`config.mk`:
```
export PLATFORM = asap7
export DESIGN_NAME = mips_if_prefetch
export DESIGN_NICKNAME = d
export VERILOG_FILES = /design/src/rtl/mips_if_prefetch.sv
export SDC_FILE = /design/constraint.sdc
export NUM_CORES = 1
export LEC_CHECK = 0
export ABC_AREA = 0
export BUFFER_PORTS_ARGS = -buffer_cell BUFx2_ASAP7_75t_R
export CAP_MARGIN = 20
export CORE_MARGIN = 1
export CORE_UTILIZATION = 54
export CORNER = BC
export DETAILED_ROUTE_END_ITERATION = 16
export PLACE_DENSITY = 0.85
export SETUP_SLACK_MARGIN = 15.0
export SLEW_MARGIN = 20
export SYNTH_ARGS = -nofsm -noshare
export SYNTH_HDL_FRONTEND = slang
export SYNTH_SLANG_ARGS = --single-unit
export TNS_END_PERCENT = 100
```
`constraint.sdc`:
```
# times in ps, capacitances in fF
create_clock -name clk -period 288 [get_ports clk]
set_input_delay 28.8 -clock clk [delete_from_list [all_inputs] [get_ports clk]]
set_output_delay 28.8 -clock clk [all_outputs]
set_load 5 [all_outputs]
```
`src/rtl/mips_if_prefetch.sv`:
```
// MIPS32 instruction-fetch stage: fetch PC, in-order imem request/response tracking,
// prefetch FIFO to decode and redirect flush. Define MIPS_IF_BYPASS_EN for empty-FIFO response bypass.
module mips_if_prefetch #(
  parameter int DEPTH = 4
) (
  input  logic        clk,
  input  logic        reset,
  input  logic [31:0] startPC,
  output logic        imem_req_valid,
  input  logic        imem_req_ready,
  output logic [31:0] imem_req_addr,
  input  logic        imem_rsp_valid,
  input  logic [31:0] imem_rsp_data,
  input  logic        redirect_valid,
  input  logic [31:0] redirect_pc,
  output logic        id_valid,
  input  logic        id_ready,
  output logic [31:0] id_instr,
  output logic [31:0] id_pc
);

  localparam int CW = $clog2(DEPTH + 1);
  localparam int PW = $clog2(DEPTH);
  localparam logic [CW:0] DEPTH_C = (CW + 1)'(DEPTH);

  typedef enum logic [1:0] {BOOT, RUN, FLUSH} state_t;

  state_t        state;
  logic [31:0]   fetch_pc;
  logic [CW-1:0] outstanding;
  logic [CW-1:0] fifo_count;
  logic [PW-1:0] fifo_wr, fifo_rd, pcq_wr, pcq_rd;
  logic [31:0]   fifo_instr [DEPTH];
  logic [31:0]   fifo_pc    [DEPTH];
  logic [31:0]   pcq        [DEPTH];

  logic          req_hs, rsp_hs, rsp_keep, fifo_empty, fifo_wr_en, fifo_pop;
  logic [CW-1:0] outstanding_nxt;
  logic          unused_addr_bits;

  assign unused_addr_bits = ^{startPC[1:0], redirect_pc[1:0]};

  always_comb begin
    imem_req_valid  = (state == RUN) &&
                      (({1'b0, outstanding} + {1'b0, fifo_count}) < DEPTH_C);
    imem_req_addr   = fetch_pc;
    req_hs          = imem_req_valid & imem_req_ready;
    // Responses with nothing outstanding are spurious and never counted.
    rsp_hs          = imem_rsp_valid & (outstanding != '0);
    rsp_keep        = rsp_hs & (state == RUN) & ~redirect_valid;
    outstanding_nxt = outstanding + CW'(req_hs) - CW'(rsp_hs);
    fifo_empty      = (fifo_count == '0);
`ifdef MIPS_IF_BYPASS_EN
    id_valid   = ~fifo_empty | rsp_keep;
    id_instr   = '0;
    id_pc      = '0;
    if (!fifo_empty) begin
      id_instr = fifo_instr[fifo_rd];
      id_pc    = fifo_pc[fifo_rd];
    end else if (rsp_keep) begin
      id_instr = imem_rsp_data;
      id_pc    = pcq[pcq_rd];
    end
    fifo_wr_en = rsp_keep & ~(fifo_empty & id_ready);
`else
    id_valid   = ~fifo_empty;
    id_instr   = fifo_empty ? '0 : fifo_instr[fifo_rd];
    id_pc      = fifo_empty ? '0 : fifo_pc[fifo_rd];
    fifo_wr_en = rsp_keep;
`endif
    fifo_pop   = id_valid & id_ready & ~fifo_empty;
  end

  always_ff @(posedge clk or negedge reset) begin
    if (!reset) begin
      state       <= BOOT;
      fetch_pc    <= '0;
      outstanding <= '0;
      fifo_count  <= '0;
      fifo_wr     <= '0;
      fifo_rd     <= '0;
      pcq_wr      <= '0;
      pcq_rd      <= '0;
    end else begin
      case (state)
        BOOT: begin
          fetch_pc <= {startPC[31:2], 2'b00};
          state    <= RUN;
        end
        default: begin
          outstanding <= outstanding_nxt;
          if (redirect_valid) begin
            // Everything still in flight after this cycle becomes the discard count.
            fetch_pc   <= {redirect_pc[31:2], 2'b00};
            fifo_count <= '0;
            fifo_wr    <= '0;
            fifo_rd    <= '0;
            pcq_wr     <= '0;
            pcq_rd     <= '0;
            state      <= (outstanding_nxt != '0) ? FLUSH : RUN;
          end else begin
            if (req_hs) begin
              fetch_pc <= fetch_pc + 32'd4;
              pcq_wr   <= pcq_wr + PW'(1);
            end
            if (rsp_keep) pcq_rd <= pcq_rd + PW'(1);
            if (fifo_wr_en) fifo_wr <= fifo_wr + PW'(1);
            if (fifo_pop) fifo_rd <= fifo_rd + PW'(1);
            fifo_count <= fifo_count + CW'(fifo_wr_en) - CW'(fifo_pop);
            if (state == FLUSH && outstanding_nxt == '0) state <= RUN;
          end
        end
      endcase
    end
  end

  always_ff @(posedge clk) begin
    if (req_hs && !redirect_valid) pcq[pcq_wr] <= fetch_pc;
    if (fifo_wr_en) begin
      fifo_instr[fifo_wr] <= imem_rsp_data;
      fifo_pc[fifo_wr]    <= pcq[pcq_rd];
    end
  end

endmodule

```
==> impl_metrics.tcl, run 1 <==
set metrics [dict create \
    grt_pass1_vias 20379 \
    switching_power_w 0.00394 \
    final.min_clock_period_ps 283 \
    fp.dieH_um 25.3 \
    cts_tree "done" \
    synth-main-ff-cell "DFFHQNx1" \
    nNetsFinal 2835 \
    dp_cells 2601 \
    path_class "flip-flop to output port" \
    netlist_top_cells_area "DFFHQNx1 (37%), OA21x2 (10%), NAND2x1 (10%), OA211x2 (6.3%), AO21x1 (6.0%)" \
    dp_hpwl_mm 3.95 \
    gp_congestion 0.559 \
    clkPwrFrac_pct 14.8 \
    sw_frac_of_total_pct 37.1 \
    routed_wl_mm 6.70 \
    finalHoldViolations 0 \
    max_freq_mhz 3530 \
    critPathLaunchType "flip-flop" \
    vdd_drop_max_v 0.00894 \
    cts_buffers 21 \
    synth_compound_area_share_pct 28.3 \
    yosys.area.top_type "DFFHQNx1" \
    yosysMostFrequentCell "DFFHQNx1" \
    worstSetupEndpointType "output port" \
    finalWorstSetupSlack_ps 4.62 \
    final_core_util_pct 65.1 \
    antennaDiodeCount 0 \
    pwr-share-comb_pct 54.1 \
    synth_common_cells "DFFHQNx1 (368), NAND2x1 (349), OA21x2 (300)" \
    dr.first_iter.drc_count 468 \
    slew_headroom_pct 56.3 \
    clk_pin_slew_ps 16 \
    synth_top_area_share_pct 36.5 \
    portBuffers 191 \
    crit_chain "BUFx3, BUFx6f, BUFx6f, BUFx16f, NAND2x1, OA211x2, OA21x2, BUFx6f" \
    core-area_um2 540 \
    grt_max_degree 92 \
    fin_tns_setup_ps 0 \
    reg2reg_setup_slack_ps 19 \
    synth_comb_area_leader "compound AO/OA/AOI/OAI gates" \
    slowest_delay_ps 46 \
    drive_gt1_share_pct 47.1 \
    tightest_slew_ps 140 \
    cts_sinks 414 \
    routed_via_density 7.60 \
    synth-xor-area-share_pct 0.327 \
    place_ws_ps 14.1 \
    pin_count 200 \
    drv_cap 0 \
    cts_root_buf "BUFx8" \
    fin_crit_sh_pct 98.4 \
    yosys.area_share.simple_pct 20.5 \
    crit_path_top_delay_cell "DFFASRHQNx1" \
    p_int_w 0.00670 \
    dr.pass1.iters 6 \
    drcViolationCount 0 \
    routedWlPerCell_um 2.30 \
    async_reset_ff_share_pct 11.1 \
    synth_area_um2 294 \
    grt_pass1_wl_mm 10.1 \
    rsz0062_at_grt "true" \
    netlist_instances 2312 \
    ant_nets 0 \
    skew_ps 9.74 \
    cp.arrival_ps 255 \
    seq_power_share_pct 31.1 \
    htree_levels 1 \
    instances_no_fill 2917 \
    grt_usage_pct 11.7 \
    status "finished, final reports clean" \
    synth_fa_ha_area_share_pct 0.228 \
    ys_seq_area_share_pct 42.4 \
    finalSetupViolations 0 \
    power.density_nw_per_um2 30200 \
    ys_ff_latch 414 \
    crit_path_frequent_cell "BUFx6f" \
    synthToLayoutAreaGrowth_pct 19.8 \
    rows 86 \
    start_util_pct 54.4 \
    fillCellCount 2326 \
    leakage_nw 249 \
    hold_path_class "input pin to async pin" \
    die_w_um 25.3 \
    clk_latency_ps 72 \
    maxSlewViolCount 0 \
    yosys_warnings 1 \
    worst_ep_required_time_ps 259 \
    synth_area_per_cell_um2 0.127 \
    grt_overflow 0 \
    critPathMaxFanout 7 \
    vias 22158 \
    clockBufferDepth 3 \
    die_area_um2 642 \
    synth_cell_types 41 \
]
## metal layers
metal,GRT usage (%),up-vias,wire [um],part of all wire [%]
M2,27.3,12030,2360,35
M6,0,4,1,0.015
M1,-,8415,-,-
M5,1.84,4,136,2.0
M3,24.9,1543,3400,51
M4,2.50,162,795,12
M7,0.0348,-,2,0.030
## final timing paths
check / startpoint / cells past startpoint / endpoint
max: fifo_rd[0] / 8 / id_instr[3]
min: reset / 3 / outstanding[1]
max reg2reg: outstanding[0] / 10 / state[1]
min reg2reg: fifo_pc[0][24] / 1 / fifo_pc[0][24]
max in group asynchronous: reset / 4 / imem_req_addr[30]
min in group clk: imem_rsp_data[1] / 4 / fifo_instr[2][1]
## registers in the layout, summed over array words and instances, names as in the netlist, 3 cells and up
name and flops:
fifo_count 3, outstanding 3, imem_req_addr 30, pcq 120
fifo_instr 128, fifo_pc 120
## cell families (layout without fill, tap and decap cells)
kind of cell | after synthesis | after routing
other cells | 2 | 50
fa+ha+maj | 4 | 4
flops | 414 | 414
xor+xnor | 6 | 6
compound gates | 794 | 794
simple gates | 678 | 678
buf+inv | 414 | 799
## power groups by stage
stage	combinational [W]	sequential [W]	clock, W
3_5_place_dp	0.00451	0.00336	0
4_1_cts	0.00498	0.00330	0.00157
5_1_grt	0.00594	0.00333	0.00163
2_1_floorplan	0.00371	0.00332	0
6_report	0.00576	0.00331	0.00157
3_3_place_gp	0.00446	0.00335	0
## metrics by stage
step / instance area, um2 / total power, W / hold slack (ps)
finish: 352 / 0.0106 / 2.41
global route: 352 / 0.0109 / -0.151
CTS: 340 / 0.00985 / 0.318
detailed placement: 308 / 0.00787 / 36.6
global placement: 308 / 0.00781 / 36.1
floorplan: 297 / 0.00703 / 11.9
## layout by cell type, fill, tap and decap left out, drive strengths merged, types with 3 or more instances in the layout
| master | n |
|---|---|
| BUF | 567 |
| DFFHQN | 368 |
| NAND2 | 349 |
| OA21 | 300 |
| INV | 232 |
| AO21 | 202 |
| AND2 | 160 |
| OA211 | 158 |
| AOI21 | 95 |
| NOR2 | 72 |
| DFFASRHQN | 46 |
| TIEHI | 46 |
| AND3 | 42 |
| OR3 | 17 |
| OAI21 | 15 |
| OR4 | 15 |
| AOI22 | 14 |
| OR2 | 10 |
| OR5 | 6 |
| XNOR2 | 5 |
| TIELO | 4 |
| NAND3 | 3 |
## area by class of cell
class | instances | area (um2) | area share [%]
Timing Repair Buffer | 535 | 51.6 | 14.7
Multi-Input combinational cell | 1482 | 150 | 42.5
Clock inverter | 5 | 0.394 | 0.112
Sequential cell | 414 | 125 | 35.4
Tap cell | 172 | 5.02 | 1.42
Tie cell | 50 | 2.19 | 0.621
Clock buffer | 32 | 8.31 | 2.36
Inverter | 227 | 9.96 | 2.83
## timing repair
| item | in CTS | in global routing |
|---|---|---|
| endpoints found under the hold margin | 206 | 0 |
| setup buffers | 7 | 12 |
| resized for setup | 72 | 250 |
| cloned | 8 | 13 |
| hold buffers | 239 | 0 |
| pin swaps | 22 | 93 |
| setup endpoints to repair | 63 | 83 |
## worst max-delay path: cells and delay by family, from the launching register on
family	cells	cell delay, ps
buffers and inverters	5	80
flip-flops	1	46
AO/OA/AOI/OAI	2	44
AND/OR/NAND/NOR	1	6
(Power assumes the default switching activity.)
==> run 2, diff against run 1 <==
- ABC_AREA: 0 -> 1
==> run 2 against run 1 <==
- clock skew is 1.5 ps lower
- critical path type is now flip-flop to flip-flop
- synthesized area is 3.5% lower
- count of clock-buffer cells in the layout is 1 higher
- combinational power is 12% higher
- register-to-register slack worse by 18 ps
- worst hold slack worse by 0.78 ps
==> impl_metrics.tcl, run 2 <==
set metrics [dict create \
    status "finished, final reports clean" \
    rsz0062_at_grt "true" \
    die_area_um2 621 \
    seq_power_share_pct 36.4 \
    grt_usage_pct 11.9 \
    grt_pass1_vias 19403 \
    fin_crit_sh_pct 99.8 \
    start_util_pct 54.8 \
    pwr-share-comb_pct 50.4 \
    drive_gt1_share_pct 34.1 \
    vdd_drop_max_v 0.0101 \
    portBuffers 191 \
    slew_headroom_pct 58.8 \
    ys_ff_latch 414 \
    hold_path_class "input pin to async pin" \
    finalSetupViolations 0 \
    drv_cap 0 \
    synth_common_cells "AO21x1 (558), DFFHQNx1 (368), NAND2x1 (249)" \
    sw_frac_of_total_pct 37.3 \
    synth-main-ff-cell "DFFHQNx1" \
    maxSlewViolCount 0 \
    dp_hpwl_mm 3.68 \
    max_freq_mhz 3480 \
    routedWlPerCell_um 2.37 \
    gp_congestion 0.566 \
    power.density_nw_per_um2 38100 \
    netlist_top_cells_area "DFFHQNx1 (38%), AO21x1 (17%), NAND2x1 (7.7%), OA21x2 (7.1%), NOR2x1 (6.7%)" \
    whs_ps 1.64 \
    synthToLayoutAreaGrowth_pct 18.0 \
    final_common_cell "AO21x1" \
    top_register "fifo_instr" \
    grt_overflow 0 \
    synth_cell_types 45 \
    cts_tree "done" \
    clk_pin_slew_ps 14 \
    grt_max_degree 63 \
    drcViolationCount 0 \
    rows 84 \
    routed_wl_mm 6.55 \
    cts_root_buf "BUFx8" \
    ys_seq_area_share_pct 44.0 \
    htree_levels 1 \
    routed_via_density 7.72 \
    leakage_nw 209 \
    yosys_warnings 1 \
    synth_area_per_cell_um2 0.134 \
    vias 21319 \
    final.min_clock_period_ps 287 \
    core-area_um2 518 \
    skew_ps 8.24 \
    dr.pass1.iters 4 \
    cp.arrival_ps 353 \
    yosysMostFrequentCell "AO21x1" \
    worst_ep_required_time_ps 353 \
    layout_common_cells "AO21x1 (558), BUFx2 (405), DFFHQNx1 (368)" \
    tightest_slew_ps 132 \
    top_regs "fifo_instr: 128 flops, fifo_pc: 120 flops, pcq: 120 flops" \
    worstSetupEndpointType "flip-flop" \
    synth_top_area_share_pct 37.8 \
    grt_pass1_wl_mm 9.80 \
    critPathMaxFanout 29 \
    design_area_um2 335 \
    antennaDiodeCount 0 \
    placed_cell_area_um2 296 \
    path_class "flip-flop to flip-flop" \
    cts_sinks 414 \
    clk_latency_ps 73 \
    critPathLaunchType "flip-flop" \
    die_w_um 24.9 \
    switching_power_w 0.00475 \
    nNetsFinal 2683 \
    clockBufferDepth 3 \
    dr.first_iter.drc_count 381 \
    async_reset_ff_share_pct 11.1 \
    netlist_instances 2119 \
    yosys.area.top_type "DFFHQNx1" \
    ant_nets 0 \
    cts_buffers 22 \
    p_int_w 0.00801 \
    pin_count 200 \
    largest_reg_flops 128 \
    clkPwrFrac_pct 13.2 \
    finalHoldViolations 0 \
    synth_area_um2 284 \
    fp.dieH_um 24.9 \
]
run 2: layout make-up:
class	count	area, um2
clock buffer	33	9.21
clock inverter	5	0.612
fill	2199	183
inverter	67	3.30
multi-input combinational	1464	141
sequential	414	125
tap	168	4.90
tie	50	2.19
timing repair buffer	557	48.9
timing repair inverter	3	0.204
run 2: path summary, 6_finish.rpt:
check | start | end | slack, ps | cells after the start
worst max register to register | outstanding[1] | fifo_instr[1][20] | 0.5 | 10
min in group clk | startPC[25] | imem_req_addr[25] | 5 | 6
worst min-delay path | reset | outstanding[1] | 2 | 3
max in group asynchronous | reset | imem_req_addr[23] | 225 | 4
worst max-delay path | outstanding[1] | fifo_instr[1][20] | 0.5 | 10
worst min register to register | pcq[1][13] | pcq[1][13] | 45 | 2
run 2: power groups by stage:
stage	combinational, W	sequential [W]	clock, W
2_1_floorplan	0.00483	0.00464	0
3_3_place_gp	0.00558	0.00470	0
3_5_place_dp	0.00564	0.00472	0
4_1_cts	0.00606	0.00465	0.00168
5_1_grt	0.00667	0.00470	0.00173
6_report	0.00643	0.00465	0.00168
run 2: routing by layer:
layer / track usage (%) / wire length, um
M4: 3.15 / 928
M6: 0 / 0
M5: 1.36 / 105
M3: 25.5 / 3250
M7: 0 / 0
M2: 27.4 / 2260
run 2: metrics by stage:
stage / utilization (%) / setup slack, ps / std cells / power [W] / TNS (ps)
3_3_place_gp: 57.1 / 15.6 / 2407 / 0.0103 / 0
4_1_cts: 63.5 / 14.0 / 2733 / 0.0124 / 0
5_1_grt: 64.6 / -2.47 / 2761 / 0.0131 / -2.91
6_report: 64.6 / 0.536 / 2761 / 0.0128 / 0
3_5_place_dp: 57.1 / 12.0 / 2407 / 0.0104 / 0
2_1_floorplan: - / 12.3 / 2167 / 0.00947 / 0
run 2: cells by family after synthesis:
logic type | after synthesis | synth area share [%]
other cells | 2 | 0.0308
fa+ha+maj | 3 | 0.190
xor+xnor | 7 | 0.401
simple gates | 526 | 17.0
flops | 414 | 44.0
buf+inv | 239 | 6.57
compound gates | 928 | 31.8
run 2: worst max-delay path, cell delays in order, from the launching register on:
cell and delay, ps:
DFFASRHQNx1 49, BUFx3 22, NAND2x1 10, OAI21x1 14
OR2x6 23, NOR2x2 13, AND3x4 35, BUFx6f 35
NOR2x1 12, AO21x1 17, BUFx2 13
run 2: what timing repair did:
action,CTS,global route
hold buffers,271,1
setup endpoints to repair,75,120
pin swaps,5,34
setup buffers,11,12
hold endpoints to repair,205,1
gates resized for setup,53,72
gates cloned,6,15
==> run 3, diff against run 2 <==
--- a/constraint.sdc
+++ b/constraint.sdc
@@ -4,2 +4,2 @@
 set_output_delay 28.8 -clock clk [all_outputs]
-set_load 5 [all_outputs]
+set_load 2 [all_outputs]
==> run 3 against run 2 <==
- wire length is 0.29% lower
- cell area is 0.64% lower
- final cell count hardly changed
- die area stayed put
- critical endpoint is now id_pc[11]
==> impl_metrics.tcl, run 3 (same netlist as run 2, synthesis figures left out) <==
set metrics [dict create \
    status "finished, final reports clean" \
    cts_buffers 22 \
    gp_congestion 0.568 \
    vias 21262 \
    routed_via_density 7.71 \
    slew_headroom_pct 60.1 \
    fin_tns_setup_ps 0 \
    dr.pass1.iters 4 \
    reg2regPathDepth 9 \
    path_class "flip-flop to output port" \
    cts_sinks 414 \
    rsz0062_at_grt "true" \
    pwr-share-comb_pct 48.9 \
    grt_pass1_wl_mm 9.84 \
    rows 84 \
    layout_common_cells "AO21x1 (558), BUFx2 (446), DFFHQNx1 (368)" \
    crit_family "buffers and inverters" \
    core-area_um2 518 \
    p_int_w 0.00772 \
    final_core_util_pct 64.2 \
    vdd_drop_max_v 0.0111 \
    crit_chain "BUFx6f, BUFx12f, BUFx16f, AO21x1, AOI21x1, BUFx3" \
    die_w_um 24.9 \
    max_freq_mhz 3610 \
    multi_input_area_um2 141 \
    sw_frac_of_total_pct 36.0 \
    critPathMaxFanout 8 \
    hp-start "redirect_pc[6]" \
    antennaDiodeCount 0 \
    worst_r2r_endpoint "fifo_instr[2][9]" \
    critPathLaunchType "flip-flop" \
    grt_max_degree 64 \
    reg2reg_from "outstanding[0]" \
    seq_power_share_pct 38.6 \
    final.min_clock_period_ps 277 \
    routedWlPerCell_um 2.37 \
    crit_path_top_delay_cell "DFFASRHQNx1" \
    top_regs "fifo_instr: 128 flops, fifo_pc: 120 flops, pcq: 120 flops" \
    fin_crit_sh_pct 96.2 \
    routed_wl_mm 6.53 \
    switching_power_w 0.00435 \
    cp.arrival_ps 248 \
    pin_count 200 \
    drcViolationCount 0 \
    hold_path_class "input pin to flip-flop" \
    ant_nets 0 \
    htree_levels 1 \
    die_area_um2 621 \
    synthToLayoutAreaGrowth_pct 17.3 \
    crit_cells 6 \
    largest_reg_flops 128 \
    top_register "fifo_instr" \
    clk_pin_slew_ps 15 \
    leakage_nw 206 \
    worstSetupEndpointType "output port" \
    crit_buf_inv 4 \
    clkPwrFrac_pct 12.5 \
    reg2reg_setup_slack_ps 26 \
    power.density_nw_per_um2 36300 \
    portBuffers 191 \
    finalHoldViolations 0 \
    dr.first_iter.drc_count 404 \
    drive_gt1_share_pct 34.1 \
    start_util_pct 54.8 \
    nNetsFinal 2680 \
    grt_pass1_vias 19439 \
    startpoint "fifo_rd[0]" \
    slowest_delay_ps 52 \
    finalSetupViolations 0 \
    clockBufferDepth 3 \
    grt_usage_pct 11.9 \
    fillCellCount 2212 \
    seq_area_um2 125 \
    cts_tree "done" \
    drv_cap 0 \
    maxSlewViolCount 0 \
    skew_ps 9.42 \
    fp.dieH_um 24.9 \
    tightest_slew_ps 128 \
    hold_end "imem_req_addr[6]" \
    grt_overflow 0 \
    dp_hpwl_mm 3.72 \
    final_common_cell "AO21x1" \
    hold_depth 6 \
    cts_root_buf "BUFx8" \
    worst_ep_required_time_ps 259 \
    clk_latency_ps 74 \
]
[run 3: cell count changes in the layout (fill, tap and decap cells not counted), sizes merged]
cell / delta
INV: +1
BUF: -4
CKINVDC: +1
[run 3: worst reg2reg max path, delay by kind of cell, from the launching register on]
kind,cells,stage delay (ps)
buffers and inverters,3,63
AND/OR/NAND/NOR,4,87
AO/OA/AOI/OAI,2,56
flip-flops,1,45
[run 3: area by class of cell]
| class | instances | share of cell area (%) |
|---|---|---|
| timing repair inverter | 4 | 0.0920 |
| timing repair buffer | 553 | 14.4 |
| clock buffer | 33 | 2.30 |
| clock inverter | 6 | 0.324 |
| tap | 168 | 1.47 |
| tie | 50 | 0.657 |
| multi-input combinational | 1464 | 42.3 |
| sequential | 414 | 37.5 |
| inverter | 67 | 0.977 |
[run 3: stage by stage]
stage | instance area, um2 | instances | hold WS (ps) | setup slack, ps | power, W
2_1_floorplan | 286 | 2167 | 11.9 | 12.3 | 0.00909
3_3_place_gp | 296 | 2410 | 42.2 | 15.4 | 0.00989
3_5_place_dp | 296 | 2410 | 42.9 | 10.7 | 0.00998
4_1_cts | 327 | 2735 | 0.113 | 14.8 | 0.0118
5_1_grt | 333 | 2759 | 1.26 | 1.94 | 0.0124
6_report | 333 | 2759 | 3.35 | 10.8 | 0.0121
[run 3: worst max-delay path by stage]
stage | slack [ps] | end
after floorplan | 12 | state[0]
after detailed placement | 11 | imem_req_addr[6]
after CTS | 15 | id_pc[20]
after global routing | 2 | id_instr[1]
after global placement | 15 | imem_req_addr[6]
final | 11 | id_pc[11]
[run 3: power groups by stage]
stage                     clock network [W]  logic (W)  registers (W)
final                               0.00151    0.00590        0.00465
after global routing                0.00157    0.00613        0.00471
after CTS                           0.00151    0.00559        0.00465
after detailed placement                  0    0.00525        0.00473
after global placement                    0    0.00519        0.00470
after floorplan                           0    0.00445        0.00464
[run 3: layer usage]
metal / vias to the layer above / share of wire, % / wire [um] / track usage [%]
M1: 8035 / - / - / -
M2: 11496 / 35 / 2270 / 28.0
M3: 1593 / 50 / 3270 / 25.3
M4: 138 / 13 / 856 / 2.80
M5: 0 / 2.1 / 134 / 1.65
M6: 0 / 0 / 0 / 0
M7: - / 0 / 0 / 0
[run 3: repair_timing]
| action | CTS | global route |
|---|---|---|
| resized for setup | 34 | 63 |
| hold buffers | 274 | 0 |
| pin swaps | 1 | 25 |
| setup endpoints to repair | 76 | 128 |
| gates cloned | 6 | 18 |
| endpoints found under the hold margin | 207 | 0 |
| setup buffers | 6 | 6 |
